## config.mk

```make
export PLATFORM = ihp-sg13g2
export DESIGN_NAME = expr_stim_driver_flat
export DESIGN_NICKNAME = d
export VERILOG_FILES = /design/src/rtl/expr_pkg.sv /design/src/rtl/expr_stim_driver_if.sv /design/src/rtl/expr_lfsr64.sv /design/src/rtl/expr_stim_driver.sv /design/src/flat_wrapper.sv
export SDC_FILE = /design/constraint.sdc
export NUM_CORES = 1
export LEC_CHECK = 0
export BUFFER_PORTS_ARGS = -buffer_cell sg13g2_buf_2
export CAP_MARGIN = 20
export CORE_UTILIZATION = 50
export CTS_CLUSTER_DIAMETER = 40
export CTS_CLUSTER_SIZE = 5
export DETAILED_ROUTE_END_ITERATION = 6
export PLACE_DENSITY = 0.74
export SYNTH_ARGS = -nofsm -noshare
export SYNTH_HDL_FRONTEND = slang
export SYNTH_HIERARCHICAL = 1
export SYNTH_SLANG_ARGS = --single-unit
export TNS_END_PERCENT = 5
```

## constraint.sdc

```tcl
create_clock -name clk -period 1.6 [get_ports clk]
set_input_delay 0.24 -clock clk [delete_from_list [all_inputs] [get_ports clk]]
set_output_delay 0.24 -clock clk [all_outputs]
set_load 0.005 [all_outputs]
```

## src/rtl/expr_pkg.sv

```systemverilog
// Shared types, widths and helper functions for the expression stimulus driver.
// Operand and result layouts are packed structs, so field offsets follow from declaration order.
package expr_pkg;

    localparam int unsigned A0_W      = 4;
    localparam int unsigned A1_W      = 5;
    localparam int unsigned A2_W      = 6;
    localparam int unsigned A3_W      = 4;
    localparam int unsigned A4_W      = 5;
    localparam int unsigned A5_W      = 6;
    localparam int unsigned Y_FIELD_W = 5;
    localparam int unsigned LFSR_W    = 64;
    localparam int unsigned SIG_W     = 32;
    localparam int unsigned IDX_W     = 16;
    localparam int unsigned WAIT_W    = 3;

    localparam logic [LFSR_W-1:0] LFSR_TAPS = 64'hD800_0000_0000_0000;
    localparam logic [SIG_W-1:0]  MISR_POLY = 32'h04C1_1DB7;

    // MSB-first operand layout: a0 occupies the top bits of the 60-bit image
    typedef struct packed {
        logic        [A0_W-1:0] a0;
        logic        [A1_W-1:0] a1;
        logic        [A2_W-1:0] a2;
        logic signed [A3_W-1:0] a3;
        logic signed [A4_W-1:0] a4;
        logic signed [A5_W-1:0] a5;
        logic        [A0_W-1:0] b0;
        logic        [A1_W-1:0] b1;
        logic        [A2_W-1:0] b2;
        logic signed [A3_W-1:0] b3;
        logic signed [A4_W-1:0] b4;
        logic signed [A5_W-1:0] b5;
    } ops_t;

    // Packed DUT result, y0 at the MSBs
    typedef struct packed {
        logic [Y_FIELD_W-1:0] y0, y1, y2, y3, y4, y5, y6, y7, y8;
        logic [Y_FIELD_W-1:0] y9, y10, y11, y12, y13, y14, y15, y16, y17;
    } y_t;

    localparam int unsigned OPS_W = $bits(ops_t);
    localparam int unsigned Y_W   = $bits(y_t);

    typedef enum logic [2:0] {
        IDLE    = 3'd0,
        DRIVE   = 3'd1,
        WAIT    = 3'd2,
        CAPTURE = 3'd3,
        EMIT    = 3'd4,
        DONE    = 3'd5
    } state_t;

    // An all-zero LFSR would lock up, so zero maps to 1
    function automatic logic [LFSR_W-1:0] seed_fix(input logic [LFSR_W-1:0] s);
        return (s == '0) ? LFSR_W'(1) : s;
    endfunction

    function automatic logic [LFSR_W-1:0] lfsr_next(input logic [LFSR_W-1:0] s);
        return {1'b0, s[LFSR_W-1:1]} ^ (s[0] ? LFSR_TAPS : '0);
    endfunction

    function automatic logic [SIG_W-1:0] misr_next(input logic [SIG_W-1:0] s,
                                                   input logic [Y_W-1:0]   y);
        logic [SIG_W-1:0] fold;
        fold = SIG_W'(y[Y_W-1:2*SIG_W]) ^ y[2*SIG_W-1:SIG_W] ^ y[SIG_W-1:0];
        return {s[SIG_W-2:0], 1'b0} ^ (s[SIG_W-1] ? MISR_POLY : '0) ^ fold;
    endfunction

endpackage

```

## src/rtl/expr_stim_driver_if.sv

```systemverilog
// Operand, result-capture and result-stream bundle between the stimulus driver and its neighbours.
interface expr_stim_driver_if;
    import expr_pkg::*;

    logic        [A0_W-1:0] a0, b0;
    logic        [A1_W-1:0] a1, b1;
    logic        [A2_W-1:0] a2, b2;
    logic signed [A3_W-1:0] a3, b3;
    logic signed [A4_W-1:0] a4, b4;
    logic signed [A5_W-1:0] a5, b5;
    logic [Y_W-1:0]         y_in;
    logic                   res_valid;
    logic                   res_ready;
    logic [Y_W-1:0]         res_data;
    logic [IDX_W-1:0]       res_idx;

    modport master (
        output a0, a1, a2, a3, a4, a5, b0, b1, b2, b3, b4, b5,
        output res_valid, res_data, res_idx,
        input  y_in, res_ready
    );

    modport slave (
        input  a0, a1, a2, a3, a4, a5, b0, b1, b2, b3, b4, b5,
        input  res_valid, res_data, res_idx,
        output y_in, res_ready
    );

endinterface

```

## src/rtl/expr_lfsr64.sv

```systemverilog
// 64-bit Galois LFSR (right shift) with synchronous reload of the fixed seed.
module expr_lfsr64
    import expr_pkg::*;
#(
    parameter logic [LFSR_W-1:0] SEED = 64'h1
) (
    input  logic              clk,
    input  logic              rst_n,
    input  logic              load,
    input  logic              step,
    output logic [LFSR_W-1:0] state
);

    localparam logic [LFSR_W-1:0] SEED_FIX = seed_fix(SEED);

    // load has priority so a new run always starts from the seed
    always_ff @(posedge clk or negedge rst_n) begin
        if (!rst_n) begin
            state <= SEED_FIX;
        end else if (load) begin
            state <= SEED_FIX;
        end else if (step) begin
            state <= lfsr_next(state);
        end
    end

endmodule

```

## src/rtl/expr_stim_driver.sv

```systemverilog
// Drives LFSR operands into an expression block, captures its packed result,
// streams each result out on valid/ready and folds it into a MISR signature.
module expr_stim_driver
    import expr_pkg::*;
#(
    parameter logic [LFSR_W-1:0] SEED        = 64'h1,
    parameter int unsigned       NUM_VECTORS = 256,
    parameter int unsigned       CAP_LAT     = 1
) (
    input  logic               clk,
    input  logic               rst_n,
    input  logic               start,
    output logic               busy,
    output logic               done,
    output logic [SIG_W-1:0]   sig,
    expr_stim_driver_if.master bus
);

    localparam logic [IDX_W-1:0]  LAST_IDX  = IDX_W'(NUM_VECTORS - 1);
    localparam logic [WAIT_W-1:0] WAIT_LAST = WAIT_W'((CAP_LAT == 0) ? 0 : CAP_LAT - 1);

    state_t             state_q, state_d;
    ops_t               ops_q, ops_d;
    logic [Y_W-1:0]     res_data_q, res_data_d;
    logic [IDX_W-1:0]   res_idx_q, res_idx_d;
    logic               res_valid_q, res_valid_d;
    logic [IDX_W-1:0]   idx_q, idx_d;
    logic [WAIT_W-1:0]  wait_q, wait_d;
    logic               busy_d, done_d;
    logic [SIG_W-1:0]   sig_d;
    logic               lfsr_load, lfsr_step;
    logic [LFSR_W-1:0]  lfsr_state;

    expr_lfsr64 #(
        .SEED (SEED)
    ) u_lfsr (
        .clk   (clk),
        .rst_n (rst_n),
        .load  (lfsr_load),
        .step  (lfsr_step),
        .state (lfsr_state)
    );

    // State and registered outputs
    always_ff @(posedge clk or negedge rst_n) begin
        if (!rst_n) begin
            state_q     <= IDLE;
            ops_q       <= '0;
            res_data_q  <= '0;
            res_idx_q   <= '0;
            res_valid_q <= 1'b0;
            idx_q       <= '0;
            wait_q      <= '0;
            busy        <= 1'b0;
            done        <= 1'b0;
            sig         <= '0;
        end else begin
            state_q     <= state_d;
            ops_q       <= ops_d;
            res_data_q  <= res_data_d;
            res_idx_q   <= res_idx_d;
            res_valid_q <= res_valid_d;
            idx_q       <= idx_d;
            wait_q      <= wait_d;
            busy        <= busy_d;
            done        <= done_d;
            sig         <= sig_d;
        end
    end

    // Next state and next register values; done is a single-cycle pulse by default
    always_comb begin
        state_d     = state_q;
        ops_d       = ops_q;
        res_data_d  = res_data_q;
        res_idx_d   = res_idx_q;
        res_valid_d = res_valid_q;
        idx_d       = idx_q;
        wait_d      = wait_q;
        busy_d      = busy;
        done_d      = 1'b0;
        sig_d       = sig;
        lfsr_load   = 1'b0;
        lfsr_step   = 1'b0;

        case (state_q)
            IDLE: begin
                if (start) begin
                    lfsr_load = 1'b1;
                    idx_d     = '0;
                    sig_d     = '0;
                    busy_d    = 1'b1;
                    state_d   = DRIVE;
                end
            end
            DRIVE: begin
                ops_d   = ops_t'(OPS_W'(lfsr_state));
                wait_d  = '0;
                state_d = (CAP_LAT == 0) ? CAPTURE : WAIT;
            end
            WAIT: begin
                if (wait_q == WAIT_LAST) begin
                    state_d = CAPTURE;
                end else begin
                    wait_d = wait_q + 3'd1;
                end
            end
            CAPTURE: begin
                res_data_d  = bus.y_in;
                res_idx_d   = idx_q;
                sig_d       = misr_next(sig, bus.y_in);
                res_valid_d = 1'b1;
                state_d     = EMIT;
            end
            EMIT: begin
                // Record and operands hold until the consumer takes it
                if (bus.res_ready) begin
                    res_valid_d = 1'b0;
                    lfsr_step   = 1'b1;
                    if (idx_q == LAST_IDX) begin
                        busy_d  = 1'b0;
                        done_d  = 1'b1;
                        state_d = DONE;
                    end else begin
                        idx_d   = idx_q + 16'd1;
                        state_d = DRIVE;
                    end
                end
            end
            DONE: begin
                state_d = IDLE;
            end
            default: begin
                state_d = IDLE;
            end
        endcase
    end

    assign {bus.a0, bus.a1, bus.a2, bus.a3, bus.a4, bus.a5,
            bus.b0, bus.b1, bus.b2, bus.b3, bus.b4, bus.b5} = ops_q;
    assign bus.res_valid = res_valid_q;
    assign bus.res_data  = res_data_q;
    assign bus.res_idx   = res_idx_q;

endmodule

```

## src/flat_wrapper.sv

```systemverilog
// flat-port wrapper written by rule: the top's interface ports become plain ports
module expr_stim_driver_flat import expr_pkg::*;
#(
    parameter logic [LFSR_W-1:0] SEED        = 64'h1,
    parameter int unsigned       NUM_VECTORS = 256,
    parameter int unsigned       CAP_LAT     = 1
)
  (clk, rst_n, start, busy, done, sig, bus_a0, bus_a1, bus_a2, bus_a3, bus_a4, bus_a5, bus_b0, bus_b1, bus_b2, bus_b3, bus_b4, bus_b5, bus_res_valid, bus_res_data, bus_res_idx, bus_y_in, bus_res_ready);
  expr_stim_driver_if bus_i ();
  input  logic clk;
  input  logic rst_n;
  input  logic start;
  output logic busy;
  output logic done;
  output logic [SIG_W-1:0] sig;
  output wire logic [$bits(bus_i.a0)-1:0] bus_a0;
  output wire logic [$bits(bus_i.a1)-1:0] bus_a1;
  output wire logic [$bits(bus_i.a2)-1:0] bus_a2;
  output wire logic [$bits(bus_i.a3)-1:0] bus_a3;
  output wire logic [$bits(bus_i.a4)-1:0] bus_a4;
  output wire logic [$bits(bus_i.a5)-1:0] bus_a5;
  output wire logic [$bits(bus_i.b0)-1:0] bus_b0;
  output wire logic [$bits(bus_i.b1)-1:0] bus_b1;
  output wire logic [$bits(bus_i.b2)-1:0] bus_b2;
  output wire logic [$bits(bus_i.b3)-1:0] bus_b3;
  output wire logic [$bits(bus_i.b4)-1:0] bus_b4;
  output wire logic [$bits(bus_i.b5)-1:0] bus_b5;
  output wire logic [$bits(bus_i.res_valid)-1:0] bus_res_valid;
  output wire logic [$bits(bus_i.res_data)-1:0] bus_res_data;
  output wire logic [$bits(bus_i.res_idx)-1:0] bus_res_idx;
  input wire logic [$bits(bus_i.y_in)-1:0] bus_y_in;
  input wire logic [$bits(bus_i.res_ready)-1:0] bus_res_ready;
  assign bus_a0 = bus_i.a0;
  assign bus_a1 = bus_i.a1;
  assign bus_a2 = bus_i.a2;
  assign bus_a3 = bus_i.a3;
  assign bus_a4 = bus_i.a4;
  assign bus_a5 = bus_i.a5;
  assign bus_b0 = bus_i.b0;
  assign bus_b1 = bus_i.b1;
  assign bus_b2 = bus_i.b2;
  assign bus_b3 = bus_i.b3;
  assign bus_b4 = bus_i.b4;
  assign bus_b5 = bus_i.b5;
  assign bus_res_valid = bus_i.res_valid;
  assign bus_res_data = bus_i.res_data;
  assign bus_res_idx = bus_i.res_idx;
  assign bus_i.y_in = bus_y_in;
  assign bus_i.res_ready = bus_res_ready;
  expr_stim_driver #(.SEED(SEED), .NUM_VECTORS(NUM_VECTORS), .CAP_LAT(CAP_LAT)) u_core (.clk(clk), .rst_n(rst_n), .start(start), .busy(busy), .done(done), .sig(sig), .bus(bus_i));
endmodule
```

==> results_dict.tcl, run 1 <==
set metrics [dict create \
    clk_latency_ps 390 \
    drc 0 \
    detail_route.iter0.violations 386 \
    rsz0062_at_grt "false" \
    synthCells 1021 \
    grt_start_max_net_pins 17 \
    hold_class "in -> reg" \
    via_per_inst 5.86 \
    wl_metal4_um 390 \
    rows 56 \
    fin_ws_ps 235 \
    cts_buffers 83 \
    antenna_found_initial 0 \
    wl_metal2_um 23800 \
    syn_nets 1115 \
    max_slew_margin_pct 88.1 \
    clock_sinks 287 \
    netSwitchingFraction_pct 20.8 \
    ioPinCount 295 \
    cp.required_ps 1870 \
    final_common_cell "buf_2" \
    coreArea_um2 45700 \
    wl_metal3_um 22600 \
    finalNetCount 1573 \
    postCtsHoldBufs 0 \
    start_util_pct 51.3 \
    clock.fmax_mhz 732 \
    clk_pin_slew_ps 20 \
    report.final.slew_viol_count 0 \
    drive_above_1_share_pct 33.0 \
    pre_cts_slack_ps 219 \
    setup_viol 0 \
    final_util_pct 67.8 \
    p_switching_w 0.00629 \
    cts_resized 0 \
    die_area_um2 63300 \
    post_drt_wl_per_cell_um 30.9 \
    worstSetupPathType "reg -> reg" \
    violations "fanout limit" \
    clkPwrFrac_pct 40.0 \
    arrival_ps 1630 \
    tightest_slew_ps 298 \
    track_usage_pct 9.52 \
    ys_seq_area_share_pct 59.9 \
    ys_seq_elements 287 \
    ir_drop_uv 15600 \
    vias 8876 \
    die_x_um 252 \
    finClkSkew_ps 8.43 \
    hold_viol 0 \
    fin_crit_ps 1370 \
    finalSetupTns_ps 0 \
    startpoint_type "flop" \
    synth_cell_types 32 \
    n_antenna_cell 0 \
    avgSynthCellArea_um2 23.0 \
    dr.pass1.iters 4 \
    min_period_over_period_pct 85.3 \
    die_h_um 252 \
    p_leak_nw 1230 \
    grt_overflow 0 \
    status "finished, violations left" \
    grt_pass1_vias 9607 \
    p_per_area_nw_per_um2 976 \
    final_cell_mix "buf_2 (309), dfrbpq_1 (287), mux2_1 (167)" \
    cts_setup_buffers 0 \
    cts_tree "done" \
    ant_nets 0 \
    cts_max_level 4 \
    cts_buffer_depth 3 \
    ctsRootBufferMaster "buf_8" \
    portBuffers 294 \
    area_growth_pct 32.3 \
    path_max_fanout 8 \
    ys.flop_type "dfrbpq_1" \
    pwr-share-seq_pct 42.1 \
    endpoint_kind "flop" \
    nWellTaps 0 \
    yosys_warnings 5 \
    postRouteWirelength_um 46700 \
    drv_fanout 1 \
    drv_cap 0 \
    grt_first_pass_wirelength_um 70500 \
    place_hpwl_um 35500 \
    internal_power_w 0.0240 \
    pwr-share-comb_pct 17.9 \
    syn_area_um2 23500 \
    gp_congestion 0.500 \
]
[metal layers]
layer | GRT usage, % | vias to the layer above | share of wire, %
Metal2 | 22.4 | 4157 | 51
Metal5 | 0 | - | 0
Metal3 | 16.2 | 66 | 48
Metal4 | 0 | 0 | 0.83
Metal1 | - | 4653 | -
[cells in the mapped netlist (8+ instances only)]
cell,count,area share (%)
a21oi_1,23,0.89
nand2b_1,64,2.5
buf_2,32,1.2
buf_1,10,0.31
nor2_1,13,0.40
nand2_1,106,3.3
o21ai_1,49,1.9
xnor2_1,90,5.6
and2_1,12,0.46
a21oi_2,56,3.5
inv_1,11,0.26
nand4_1,8,0.37
xor2_1,17,1.1
buf_16,8,1.5
nand3_1,10,0.39
dfrbpq_1,287,60
mux2_1,167,13
buf_8,11,1.1
[sequential cells by signal, summed over array words and instances (netlist names), 6 cells and up]
signal	flops
u_core/idx_q	16
u_core/bus.a2	6
u_core/u_lfsr/state	64
u_core/bus.b5	6
u_core/bus.b2	6
u_core/sig	32
u_core/bus.res_idx	16
u_core/bus.res_data	90
u_core/bus.a5	6
[per-stage QoR]
stage	hold slack (ps)	power (W)	instance area [µm²]	cells
global route	6.44	0.0312	31000	1515
detailed placement	278	0.0182	26400	1394
floorplan	267	0.0160	23500	1021
CTS	15.9	0.0304	31000	1515
global placement	274	0.0181	26400	1393
finish	51.7	0.0303	31000	1515
[power by group through the flow]
stage	combinational (W)	sequential (W)	clock [W]
after global placement	0.00531	0.0128	0
after detailed placement	0.00540	0.0128	0
after CTS	0.00546	0.0128	0.0122
after floorplan	0.00338	0.0126	0
after global routing	0.00586	0.0129	0.0125
final	0.00543	0.0128	0.0121
[path summary, 6_finish.rpt]
path	end	slack [ps]	from	cells after the start
worst max-delay path	u_core/u_lfsr/state[35]	230	u_core/state_q[2]	6
worst min-delay path	u_core/bus.res_data[13]	50	bus_y_in[13]	2
worst max register to register	u_core/u_lfsr/state[35]	230	u_core/state_q[2]	6
worst min register to register	u_core/bus.res_idx[8]	280	u_core/bus.res_idx[8]	2
max in group asynchronous	u_core/bus.b4[3]	940	rst_n	4
min in group asynchronous	u_core/u_lfsr/state[31]	210	rst_n	3
[critical path: stages (launching register included)]
cell and delay (ps):
dfrbpq_1 240, buf_1 180, and3_1 350, buf_2 170, buf_1 140, nand2b_1 110, a21oi_2 50
[layout make-up]
cell class	count	area, µm²
Fill cell	1926	14700
Sequential cell	287	14100
Multi-Input combinational cell	654	8240
Clock buffer	102	4500
Timing Repair Buffer	441	4040
Clock inverter	19	120
Inverter	12	67.1
[kinds of logic after synthesis]
logic type                Yosys count  share of synthesized area, %
DFF                               287                          59.9
and+or+nand+nor                   244                          8.94
muxes                             167                          12.9
AOI/OAI and AO/OA                 136                          6.64
xor gates and xnor gates          107                          6.62
buffers and inverters              80                          4.92
(Power assumes the default switching activity.)
==> inputs of run 2 (changes only) <==
==> constraint.sdc (replaced) <==
create_clock -name clk -period 1.6 [get_ports clk]
set_input_delay 0.24 -clock clk [delete_from_list [all_inputs] [get_ports clk]]
set_output_delay 0.24 -clock clk [all_outputs]
set_load 0.1 [all_outputs]
==> results_dict.tcl, run 2 (synthesis gave the netlist of run 1 again) <==
set metrics [dict create \
    path_max_fanout 8 \
    drv_fanout 1 \
    cts_buffers 82 \
    slowest_delay_ps 370 \
    pwr-share-seq_pct 36.1 \
    tightest_slew_ps 299 \
    postRouteWirelength_um 47400 \
    setup_viol 0 \
    fin_ws_ps 188 \
    ir_drop_uv 12100 \
    p_switching_w 0.0114 \
    gp_congestion 0.495 \
    ant_nets 0 \
    cp_slowest_cell "and3_1" \
    die_h_um 252 \
    clk_pin_slew_ps 20 \
    place_hpwl_um 35900 \
    worstSetupPathType "reg -> reg" \
    netSwitchingFraction_pct 32.2 \
    drc 0 \
    reg2reg_setup_slack_ps 190 \
    holdCritStartpoint "bus_y_in[24]" \
    die_x_um 252 \
    area_growth_pct 32.0 \
    rows 56 \
    hold_path_end "u_core/bus.res_data[24]" \
    coreArea_um2 45700 \
    cts_resized 0 \
    grt-busiest-layer "Metal2" \
    max_slew_margin_pct 88.1 \
    grtUsagemetal2_pct 22.7 \
    r2r_cells 6 \
    pwr-share-comb_pct 29.9 \
    dr.pass1.iters 4 \
    startpoint_type "flop" \
    clock.fmax_mhz 708 \
    final_common_cell "buf_2" \
    drv_cap 0 \
    grt_use_metal4_pct 0 \
    violations "fanout limit" \
    cts_setup_buffers 0 \
    p_leak_nw 1230 \
    grt_pass1_vias 9699 \
    fin_crit_ps 1410 \
    track_usage_pct 9.73 \
    cts_buffer_depth 3 \
    cp_cell_sequence "nor2_1 -> and3_1 -> buf_2 -> buf_1 -> nand2b_1 -> a21oi_2" \
    antenna_found_initial 0 \
    internal_power_w 0.0240 \
    clock_sinks 287 \
    final_cell_mix "buf_2 (314), dfrbpq_1 (287), mux2_1 (167)" \
    cts_max_level 4 \
    r2r-start "u_core/state_q[1]" \
    grt_first_pass_wirelength_um 71700 \
    report.final.slew_viol_count 0 \
    start_util_pct 51.3 \
    vias 8905 \
    clkPwrFrac_pct 34.0 \
    r2r_end "u_core/u_lfsr/state[33]" \
    p_per_area_nw_per_um2 1140 \
    postCtsHoldBufs 0 \
    min_delay_path_depth 2 \
    die_area_um2 63300 \
    grtUsagemetal3_pct 16.8 \
    largest_reg_flops 90 \
    min_period_over_period_pct 88.3 \
    drive_above_1_share_pct 33.0 \
    grt_overflow 0 \
    detail_route.iter0.violations 410 \
    finalNetCount 1574 \
    n_antenna_cell 0 \
    grt_start_max_net_pins 17 \
    final_util_pct 67.7 \
    cts_tree "done" \
    post_drt_wl_per_cell_um 31.3 \
    finalSetupTns_ps 0 \
    portBuffers 294 \
    ioPinCount 295 \
    clk_latency_ps 390 \
    finClkSkew_ps 7.87 \
    rsz0062_at_grt "false" \
    via_per_inst 5.88 \
    status "finished, violations left" \
    endpoint_kind "flop" \
    hold_class "in -> reg" \
    pre_cts_slack_ps 209 \
    cp.required_ps 1870 \
    arrival_ps 1680 \
    nWellTaps 0 \
    ctsRootBufferMaster "buf_8" \
    hold_viol 0 \
]
-- run 2: changes by cell type in the layout (fill, tap and decap cells not counted), sizes merged --
cell / before / now
inv: 31 / 30
-- run 2: routing by layer --
layer | part of all wire [%] | wire length (µm)
Metal2 | 50 | 23900
Metal3 | 49 | 23200
Metal4 | 0.58 | 274
Metal5 | 0 | 0
-- run 2: how the worst max path moves through the flow --
stage                      start                 endpoint  slack (ps)  cells after the start
6_report       u_core/state_q[1]  u_core/u_lfsr/state[33]         190                      6
5_1_grt        u_core/state_q[1]  u_core/u_lfsr/state[32]          80                      6
4_1_cts        u_core/state_q[1]  u_core/u_lfsr/state[33]         180                      6
3_5_place_dp   u_core/state_q[1]  u_core/u_lfsr/state[33]         210                      6
3_3_place_gp   u_core/state_q[1]  u_core/bus.res_data[44]         240                      6
2_1_floorplan     u_core/sig[31]           u_core/sig[26]         340                      5
-- run 2: area by class of cell --
| type | count | area [µm²] |
|---|---|---|
| Sequential cell | 287 | 14100 |
| Multi-Input combinational cell | 654 | 8240 |
| Clock inverter | 18 | 118 |
| Timing Repair Buffer | 443 | 4020 |
| Clock buffer | 100 | 4450 |
| Fill cell | 1933 | 14800 |
| Inverter | 12 | 67.1 |
-- run 2: through the flow --
step | std cells | power (W) | cell area, µm² | hold WS (ps)
2_1_floorplan | 1021 | 0.0211 | 23500 | 267
3_3_place_gp | 1395 | 0.0232 | 26400 | 275
3_5_place_dp | 1396 | 0.0233 | 26400 | 281
4_1_cts | 1514 | 0.0354 | 31000 | 12.4
5_1_grt | 1514 | 0.0363 | 31000 | 4.11
6_report | 1514 | 0.0353 | 31000 | 50.1
-- run 2: power groups by stage --
stage	sequential, W	combinational [W]	clock [W]
global route	0.0129	0.0110	0.0124
finish	0.0128	0.0106	0.0120
detailed placement	0.0128	0.0105	0
CTS	0.0128	0.0106	0.0120
global placement	0.0128	0.0104	0
floorplan	0.0177	0.00340	0
-- run 2: critical path, delay by kind of cell (launching register included) --
family                 cells  cell delay (ps)
and+or+nand+nor            3              680
buffers and inverters      2              330
DFF                        1              220
AOI/OAI and AO/OA          1               60
==> inputs of run 3 (changes only) <==
- CORE_UTILIZATION: 50 -> 55
- PLACE_DENSITY: 0.74 -> 0.8
==> results_dict.tcl, run 3 (synthesis gave the netlist of run 1 again) <==
set metrics [dict create \
    status "finished, violations left" \
    violations "fanout limit" \
    finClkSkew_ps 6.91 \
    internal_power_w 0.0225 \
    setup_viol 0 \
    n_antenna_cell 0 \
    p_leak_nw 1040 \
    report.final.slew_viol_count 0 \
    r2r_cells 6 \
    dp.cells 1400 \
    seq_area_um2 14100 \
    clk_latency_ps 380 \
    fill_cells 1642 \
    coreArea_um2 42000 \
    rows 54 \
    clk_pin_slew_ps 20 \
    finalSetupTns_ps 0 \
    p_total_w 0.0336 \
    hold_path_end "u_core/bus.res_data[11]" \
    arrival_ps 1610 \
    reg2reg_setup_slack_ps 240 \
    clock_sinks 287 \
    final_design_area_no_fill_um2 30200 \
    cts_buffers 79 \
    min_period_over_period_pct 85.0 \
    ir_drop_uv 16700 \
    nWellTaps 0 \
    grt_pass1_vias 9664 \
    cts_tree "done" \
    r2r_end "u_core/u_lfsr/state[11]" \
    cts_buffer_depth 3 \
    rsz0062_at_grt "false" \
    clkPwrFrac_pct 30.5 \
    p_switching_w 0.0111 \
    grt_first_pass_wirelength_um 71800 \
    postRouteWirelength_um 47400 \
    r2r-start "u_core/state_q[1]" \
    pwr-share-comb_pct 31.5 \
    antenna_found_initial 0 \
    fin_cells 1495 \
    min_delay_path_depth 2 \
    hold_viol 0 \
    postCtsHoldBufs 0 \
    detail_route.iter0.violations 349 \
    max_slew_margin_pct 85.3 \
    ant_nets 0 \
    final_cell_mix "buf_2 (323), dfrbpq_1 (287), mux2_1 (167)" \
    area_growth_pct 28.7 \
    startpoint_type "flop" \
    drive_above_1_share_pct 32.3 \
    grt_overflow 0 \
    multi_input_area_um2 8240 \
    cts_max_level 4 \
    endpoint_kind "flop" \
    cts_setup_buffers 0 \
    holdWs_ps 60.6 \
    fin_crit_ps 1360 \
    portBuffers 294 \
    tightest_slew_ps 368 \
    start_util_pct 55.8 \
    netSwitchingFraction_pct 33.0 \
    grt_start_max_net_pins 17 \
    finalNetCount 1575 \
    place_hpwl_um 35400 \
    hold_class "in -> reg" \
    p_per_area_nw_per_um2 1110 \
    ctsRootBufferMaster "buf_8" \
    final_common_cell "buf_2" \
    via_per_inst 6.03 \
    worstSetupPathType "reg -> reg" \
    clock.fmax_mhz 735 \
    ioPinCount 295 \
    largest_reg_flops 90 \
    dpl_cell_area_um2 26400 \
    drv_fanout 1 \
    die_area_um2 58300 \
    path_max_fanout 8 \
    drc 0 \
    drv_cap 0 \
    die_x_um 242 \
    vias 9013 \
    track_usage_pct 10.6 \
    pwr-share-seq_pct 38.0 \
    dr.pass1.iters 4 \
    cp.required_ps 1850 \
    holdCritStartpoint "bus_y_in[11]" \
    post_drt_wl_per_cell_um 31.7 \
    die_h_um 242 \
    gp_congestion 0.513 \
    cts_resized 0 \
]
## run 3: cell types whose count changed in the layout (fill, tap and decap cells not counted)
| cell | before | now |
|---|---|---|
| inv_4 | 1 | 0 |
| buf_16 | 96 | 80 |
| buf_4 | 6 | 2 |
| inv_1 | 20 | 19 |
| buf_2 | 314 | 323 |
| buf_1 | 111 | 110 |
| inv_2 | 9 | 4 |
## run 3: worst max-delay path by stage
stage                      start  slack, ps                 endpoint  depth (start not counted)
2_1_floorplan     u_core/sig[31]        340           u_core/sig[26]                          5
6_report       u_core/state_q[1]        240  u_core/u_lfsr/state[11]                          6
4_1_cts           u_core/sig[31]        250                  sig[31]                          2
5_1_grt        u_core/state_q[1]        160  u_core/u_lfsr/state[11]                          6
3_3_place_gp   u_core/state_q[2]        310         u_core/bus.b0[2]                          6
3_5_place_dp   u_core/state_q[1]        270  u_core/u_lfsr/state[18]                          6
## run 3: cell type report
class	instances	area share, %
Multi-Input combinational cell	654	27.3
Sequential cell	287	46.6
Clock inverter	11	0.216
Timing Repair Buffer	447	13.4
Clock buffer	84	12.3
Inverter	12	0.222
## run 3: power groups by stage
stage	sequential [W]	clock (W)	combinational (W)
after floorplan	0.0177	0	0.00340
final	0.0127	0.0102	0.0106
after detailed placement	0.0128	0	0.0105
after global routing	0.0129	0.0106	0.0110
after global placement	0.0127	0	0.0104
after CTS	0.0127	0.0102	0.0106
## run 3: routing by layer
layer   global-route usage, %  wire, µm  up-vias
Metal5                      0         7        -
Metal1                      -         -     4642
Metal4                      0       510        4
Metal3                   17.7     22300      120
Metal2                   25.2     24600     4247
## run 3: per-stage QoR
stage / worst slack [ps] / utilization (%)
3_5_place_dp: 268 / 62.8
3_3_place_gp: 309 / 62.8
4_1_cts: 251 / 71.8
2_1_floorplan: 339 / -
6_report: 240 / 71.8
5_1_grt: 162 / 71.8
## run 3: worst max-delay path, cell delays in order (launching register included)
cell	delay, ps
dfrbpq_1	220
nor2_1	150
and3_1	380
buf_8	170
buf_1	140
nand2b_1	120
a21oi_2	60
